### config.mk
export PLATFORM = asap7
export DESIGN_NAME = ray_issue_scheduler
export DESIGN_NICKNAME = d
export VERILOG_FILES = /design/src/rtl/ray_issue_scheduler.sv
export SDC_FILE = /design/constraint.sdc
export NUM_CORES = 1
export LEC_CHECK = 0
export BUFFER_PORTS_ARGS = -buffer_cell BUFx2_ASAP7_75t_R
export CELL_PAD_IN_SITES_DETAIL_PLACEMENT = 2
export CELL_PAD_IN_SITES_GLOBAL_PLACEMENT = 2
export CORE_MARGIN = 1
export CORE_UTILIZATION = 35
export CORNER = WC
export CTS_CLUSTER_SIZE = 24
export DETAILED_ROUTE_END_ITERATION = 12
export PLACE_DENSITY_LB_ADDON = 0.1
export SLEW_MARGIN = 15
export SYNTH_ARGS = -nofsm -noshare
export SYNTH_HDL_FRONTEND = slang
export SYNTH_SLANG_ARGS = --single-unit
### constraint.sdc
# times in ps, capacitances in fF
create_clock -name clk -period 710 [get_ports clk]
set_clock_uncertainty 5 [all_clocks]
set_input_delay 35.5 -clock clk [delete_from_list [all_inputs] [get_ports clk]]
set_output_delay 35.5 -clock clk [all_outputs]
set_load 1 [all_outputs]
### src/rtl/ray_issue_scheduler.sv
// Raster ray issue scheduler: hands SDF pipeline slots to new pixel rays or recirculating rays, and tracks rays in flight.
// Optional `RAY_SCHED_CONT_EN: restart the next frame straight from DONE without waiting for start.
module ray_issue_scheduler #(
  parameter int H_RES        = 1280,
  parameter int V_RES        = 720,
  parameter int MAX_INFLIGHT = 12
) (
  input  logic        clk,
  input  logic        rst_n,
  input  logic        start,
  input  logic        recirc_valid,
  input  logic        retire_valid,
  output logic        issue_new,
  output logic        issue_recirc,
  output logic [10:0] pix_x,
  output logic [10:0] pix_y,
  output logic [19:0] pix_addr,
  output logic [4:0]  inflight,
  output logic        busy,
  output logic        frame_done,
  output logic        cam_latch,
  output logic        err
);

  typedef enum logic [1:0] {IDLE, ISSUE, DRAIN, DONE} state_t;

  localparam logic [10:0] X_LAST  = 11'(H_RES - 1);
  localparam logic [10:0] Y_LAST  = 11'(V_RES - 1);
  localparam logic [4:0]  INF_MAX = 5'(MAX_INFLIGHT);

  state_t state;
  logic   inflight_full;
  logic   last_pix;
  logic   retire_ok;

  always_comb begin
    inflight_full = (inflight >= INF_MAX);
    issue_recirc  = (state != IDLE) && recirc_valid;
    issue_new     = (state == ISSUE) && !recirc_valid && !inflight_full;
    last_pix      = (pix_x == X_LAST) && (pix_y == Y_LAST);
    retire_ok     = retire_valid && (inflight != 5'd0);
    busy          = (state != IDLE);
    frame_done    = (state == DONE);
    cam_latch     = (state == DONE);
  end

  always_ff @(posedge clk or negedge rst_n) begin
    if (!rst_n) begin
      state    <= IDLE;
      pix_x    <= '0;
      pix_y    <= '0;
      pix_addr <= '0;
      inflight <= '0;
      err      <= 1'b0;
    end else begin
      // Sticky: stray retire/recirc with nothing resident, or an over-issue.
      if ((retire_valid && inflight == 5'd0) ||
          (recirc_valid && inflight == 5'd0) ||
          (issue_new && inflight_full))
        err <= 1'b1;

      if (issue_new && !retire_ok)
        inflight <= inflight + 5'd1;
      else if (!issue_new && retire_ok)
        inflight <= inflight - 5'd1;

      case (state)
        IDLE: begin
          if (start) begin
            state    <= ISSUE;
            pix_x    <= '0;
            pix_y    <= '0;
            pix_addr <= '0;
          end
        end
        ISSUE: begin
          if (issue_new) begin
            if (pix_x == X_LAST) begin
              pix_x <= '0;
              pix_y <= pix_y + 11'd1;
            end else begin
              pix_x <= pix_x + 11'd1;
            end
            pix_addr <= pix_addr + 20'd1;
            if (last_pix)
              state <= DRAIN;
          end
        end
        DRAIN: begin
          if (inflight == 5'd0)
            state <= DONE;
        end
        DONE: begin
`ifdef RAY_SCHED_CONT_EN
          state    <= ISSUE;
          pix_x    <= '0;
          pix_y    <= '0;
          pix_addr <= '0;
`else
          state    <= IDLE;
`endif
        end
        default: state <= IDLE;
      endcase
    end
  end

endmodule
==> flow_summary.ini, run 1 <==
[global_routing]
grt_pass1_vias = 3281
track_usage_pct = 7.32
grt_max_degree = 34
grt_pass1_wl_um = 1660
grt_overflow = 0

[placed_design]
io_buffers = 57
gp_congestion = 0.531
pre_cts_ws_ps = 153
place_inst = 501
place_hpwl_um = 753

[die]
die_w_um = 13.2
ios = 58
die_y_um = 13.2
rows = 41
design.core.area_um2 = 123
initial_core_util_pct = 35.4
dieArea_um2 = 173

[setup_path]
critPathLaunchType = flop
critical_path_arrival_ps = 609
cp_cell_sequence = INVx2, OR5x1, INVx1, NAND2x1, INVx1, FAx1, FAx1, NOR2x1, AO21x1, XNOR2x2
critPathSlowestCell = DFFASRHQNx1
max_stage_delay_ps = 129
crit_path_max_fanout = 6
crit_type = flop to flop
cp_data_required_time_ps = 766
setup.worst_path.start = state[1]
r2r_start = state[1]
worstSetupEndpointType = flop

[routing]
via_per_inst = 6.44
wirelength_um = 1020
wl_m2_um = 429
avgRoutedWirePerCell_um = 2.00
dr.pass1.iters = 3
final_antenna_net_count = 0
drc = 0
m3_length_um = 506
m4_length_um = 52
drtIter0Drc = 67
vias = 3282

[final_layout]
areaGrowthSynthToFinish_pct = 19.3
layout-drive-gt1-share_pct = 28.0
most-common-layout-cells = BUFx2 (62), INVx1 (55), DFFASRHQNx1 (50), TIEHIx1 (50), AO21x1 (32)
multi_input_area_um2 = 20.5
finalNonFillerCells = 510
regArea_um2 = 19.0
finalNetCount = 434
fill_cells = 815
n_antenna_cell = 0
final_common_cell = BUFx2

[sta]
max-slew-margin-rel_pct = 26.9
setup_violations = 0
fin_setup_tns_ps = 0
finalMaxSlewViolations = 0
worst_pin_slew_ps = 234
fin_ws_ps = 158
hold_viol = 0
post-route-period-util_pct = 77.8
clock.fmax_mhz = 1810
min_period_ps = 552
holdWs_ps = 4.79
grt_setup_unrepaired = no

[yosys]
synth.ff_latch_count = 50
synth_cell_types = 30
yosysSeqAreaShare_pct = 43.5
synth.avg_cell_area_um2 = 0.134
synthCells = 326
synth_warnings = 1
netlist_area_um2 = 43.6

[clock_tree]
cts_setup_buffers = 0
cts_max_path_buffers = 2
cts_tree = done
cts.sinks = 50
htree_levels = 2
clk_latency_ps = 85
cts_buffers = 5
root_buffer = BUFx4
path_clk_slew_ps = 39

[pwr]
p_comb_share_pct = 43.0
power_switching_share_pct = 38.2
p_seq_share_pct = 39.1
power.density_mw_per_mm2 = 4290
p_leak_nw = 506
p_clk_share_pct = 17.9
netSwitchingPower_w = 0.0000852
peakVddDrop_v = 0.00261
p_int_w = 0.000138

[worst_hold_path]
hp-start = start
min_path_type = primary input to flop

[status]
status = finished clean

[run]
max_cap_violations = 0
-- synth_stat cells --
master / number / area (um2)
AND2x2: 12 / 1.05
AND3x1: 21 / 1.84
AND4x1: 4 / 0.408
AND5x1: 5 / 0.583
AO21x1: 32 / 2.80
AO32x1: 1 / 0.117
AOI211x1: 1 / 0.175
AOI21x1: 8 / 0.933
BUFx2: 10 / 0.729
BUFx3: 2 / 0.175
BUFx5: 1 / 0.117
BUFx6f: 4 / 0.583
DFFASRHQNx1: 50 / 19.0
FAx1: 2 / 0.408
INVx1: 55 / 2.41
INVx2: 2 / 0.117
NAND2x1: 17 / 1.49
NOR2x1: 10 / 0.875
NOR3x1: 3 / 0.481
OA211x2: 5 / 0.583
OA21x2: 11 / 1.12
OAI21x1: 12 / 1.40
OAI22x1: 2 / 0.292
OR2x2: 8 / 0.700
OR3x1: 17 / 1.49
OR4x1: 10 / 1.02
OR4x2: 3 / 0.350
OR5x1: 8 / 0.933
TIEHIx1: 1 / 0.0437
XNOR2x2: 9 / 1.44
-- critical path: cells and delay by family (launching register included) --
kind	cells	cell delay [ps]
AO/OA/AOI/OAI	1	38
XOR/XNOR	1	43
adder cells (fa/ha/maj)	2	99
buffers and inverters	3	82
flip-flops	1	129
AND/OR/NAND/NOR	3	133
-- per-stage QoR --
stage          power [W]  utilization (%)  instance area (um2)
3_3_place_gp    0.000185             41.4                 51.0
3_5_place_dp    0.000186             41.4                 51.0
5_1_grt         0.000235             42.3                 52.0
2_1_floorplan   0.000164                -                 45.8
4_1_cts         0.000226             42.3                 52.0
6_report        0.000223             42.3                 52.0
-- repair_timing --
action / CTS / global route
hold endpoints to repair: 32 / 0
resized for setup: 0 / 0
hold buffers: 1 / 0
endpoints found under the setup margin: 0 / 0
-- kinds of logic (layout without fill, tap and decap cells) --
logic type	count (synthesis)	count (layout)	synth area share, %
compound gates	72	72	17.0
flops	50	50	43.5
fa+ha+maj	2	2	0.936
buf+inv	74	127	9.46
simple gates	118	118	25.7
xor+xnor	9	9	3.31
other cells	1	50	0.100
-- metal layers --
layer	up-vias	track usage, %	share of wire, %
M6	0	0	0
M5	0	1.98	2.9
M1	1246	-	-
M7	-	0	0
M4	42	1.75	5.1
M2	1857	17.1	42
M3	137	14.9	50
-- layout make-up --
cell class / instances / area share (%)
tap: 82 / 4.60
timing repair buffer: 62 / 8.71
multi-input combinational: 201 / 39.4
sequential: 50 / 36.4
tie: 50 / 4.20
inverter: 57 / 4.85
clock buffer: 8 / 1.85
-- worst paths after layout --
check / to / slack, ps / depth (start not counted)
worst min register to register: pix_y[9] / 82 / 1
worst max-delay path: inflight[3] / 158 / 10
min in group asynchronous: err / 7 / 2
max in group asynchronous: pix_addr[10] / 520 / 3
worst min-delay path: state[0] / 5 / 4
worst max register to register: inflight[3] / 158 / 10
-- power by group through the flow --
stage          combinational, W  sequential, W  clock [W]
3_3_place_gp          0.0000967      0.0000886          0
2_1_floorplan         0.0000788      0.0000854          0
3_5_place_dp          0.0000972      0.0000892          0
5_1_grt                0.000103      0.0000891  0.0000429
4_1_cts               0.0000978      0.0000876  0.0000411
6_report              0.0000960      0.0000873  0.0000400
-- flip-flops by register name, summed over array words and instances, names as in the netlist --
name      count
err           1
inflight      5
state         2
pix_addr     20
pix_x        11
pix_y        11
Note: power is estimated with default switching activity, not from simulation.
==> inputs of run 2 (changes only) <==
==> constraint.sdc (replaced) <==
# times in ps, capacitances in fF
create_clock -name clk -period 550 [get_ports clk]
set_clock_uncertainty 5 [all_clocks]
set_input_delay 27.5 -clock clk [delete_from_list [all_inputs] [get_ports clk]]
set_output_delay 27.5 -clock clk [all_outputs]
set_load 1 [all_outputs]
==> run 2 against run 1 <==
  * Clock power rose by 11%
  * Combinational power rose by 43%
  * First-iteration DRC count fell by 10%
  * Critical path depth did not move
  * Final area rose by 2.5%
  * Global-route usage rose by 0.32 points
  * Flip-flop and latch count did not move
  * Critical endpoint unchanged
  * Largest power group unchanged
  * Highest routed layer unchanged
==> flow_summary.ini, run 2 (synthesis results as in run 1) <==
[status]
status = finished clean

[routing]
wirelength_um = 1060
via_per_inst = 6.38
vias = 3371
dr.pass1.iters = 4
drc = 0
final_antenna_net_count = 0
avgRoutedWirePerCell_um = 2.01
drtIter0Drc = 60

[setup_path]
crit_type = flop to flop
critPathLaunchType = flop
r2r_start = inflight[2]
r2r_cells = 10
cp_cell_sequence = NOR2x1, OR5x1, INVx2, NAND2x2, INVx2, FAx1, FAx1, AND3x1, AO21x1, XNOR2x2
crit_family = simple AND/OR/NAND/NOR gates
rrSetupSlack_ps = 32
worstSetupEndpointType = flop
critPathSlowestCell = DFFASRHQNx1
max_stage_delay_ps = 107
critical_path_arrival_ps = 575
critPathBufInv = 2
cp_data_required_time_ps = 608
r2r-end = inflight[3]
crit_path_max_fanout = 4

[final_layout]
top_register = pix_addr
finalNetCount = 452
final_common_cell = BUFx2
biggestRegsByFlops = pix_addr: 20 flops, pix_x: 11 flops, pix_y: 11 flops
n_antenna_cell = 0
layout-drive-gt1-share_pct = 31.6
largest_register_ffs = 20
most-common-layout-cells = BUFx2 (78), INVx1 (53), DFFASRHQNx1 (50), TIEHIx1 (50), AO21x1 (32)
areaGrowthSynthToFinish_pct = 22.3

[clock_tree]
cts.sinks = 50
cts_buffers = 5
htree_levels = 2
cts_setup_buffers = 0
cts_tree = done
root_buffer = BUFx4
cts_max_path_buffers = 2
clk_latency_ps = 86
path_clk_slew_ps = 45

[die]
die_w_um = 13.2
initial_core_util_pct = 35.4
design.core.area_um2 = 123
die_y_um = 13.2
rows = 41
ios = 58
dieArea_um2 = 173

[placed_design]
pre_cts_ws_ps = 34.5
place_hpwl_um = 787
io_buffers = 57
gp_congestion = 0.509

[sta]
setup_violations = 0
min_period_ps = 518
hold_viol = 0
clock.fmax_mhz = 1930
holdWs_ps = 0.660
worst_pin_slew_ps = 170
post-route-period-util_pct = 94.1
max-slew-margin-rel_pct = 46.9
fin_setup_tns_ps = 0
finalMaxSlewViolations = 0
fin_ws_ps = 32.5
grt_setup_unrepaired = no

[global_routing]
track_usage_pct = 7.63
grt_pass1_vias = 3431
grt_max_degree = 31
grt_overflow = 0
grt_pass1_wl_um = 1730

[pwr]
p_leak_nw = 529
power.density_mw_per_mm2 = 5440
peakVddDrop_v = 0.00151
p_total_w = 0.000290

[run]
max_cap_violations = 0

[worst_hold_path]
min_path_type = primary input to async pin
==> run 2: per-stage QoR <==
step | utilization [%] | area, um2 | std cells
after CTS | 43.3 | 53.3 | 527
final | 43.3 | 53.3 | 528
after floorplan | - | 46.1 | 375
after detailed placement | 42.4 | 52.2 | 515
after global routing | 43.3 | 53.3 | 528
after global placement | 42.4 | 52.2 | 515
==> run 2: how the worst max path moves through the flow <==
stage,startpoint,to,slack (ps),depth (start not counted)
2_1_floorplan,state[1],inflight[3],-51,12
3_3_place_gp,inflight[2],inflight[3],45,10
4_1_cts,inflight[2],inflight[3],31,10
5_1_grt,inflight[2],inflight[3],17,10
6_report,inflight[2],inflight[3],32,10
3_5_place_dp,inflight[2],inflight[3],35,10
==> run 2: timing repair <==
action,4_1_cts,5_1_grt
gates resized for setup,0,0
endpoints found under the hold margin,26,1
hold buffers,4,1
==> run 2: layer usage <==
layer / track usage (%) / wire, um / vias up
M1: - / - / 1282
M2: 17.1 / 432 / 1893
M3: 16.0 / 531 / 158
M4: 2.13 / 69 / 38
M5: 1.84 / 25 / 0
M6: 0 / 0 / 0
M7: 0 / 0 / -
==> run 2: report_power, final <==
part | leakage [nW] | internal, W | switching, W
clock network | 11.2 | 0.0000163 | 0.0000280
registers | 114 | 0.0000916 | 0.0000167
logic | 404 | 0.0000669 | 0.0000700
total | 529 | 0.000175 | 0.000115
==> run 2: worst reg2reg max path: cells and delay by family, from the launching register on <==
family	cells	stage delay, ps
and+or+nand+nor	4	183
DFF	1	107
adders and majority gates	2	98
buffers and inverters	2	41
xor gates and xnor gates	1	33
AOI/OAI and AO/OA	1	28
==> run 2: area by class of cell <==
type | instances | area [um2]
Inverter | 57 | 2.55
Tap cell | 82 | 2.39
Multi-Input combinational cell | 201 | 20.5
Timing Repair Buffer | 80 | 5.98
Clock buffer | 7 | 0.656
Fill cell | 841 | 69.8
Clock inverter | 1 | 0.0729
Sequential cell | 50 | 19.0
Tie cell | 50 | 2.19
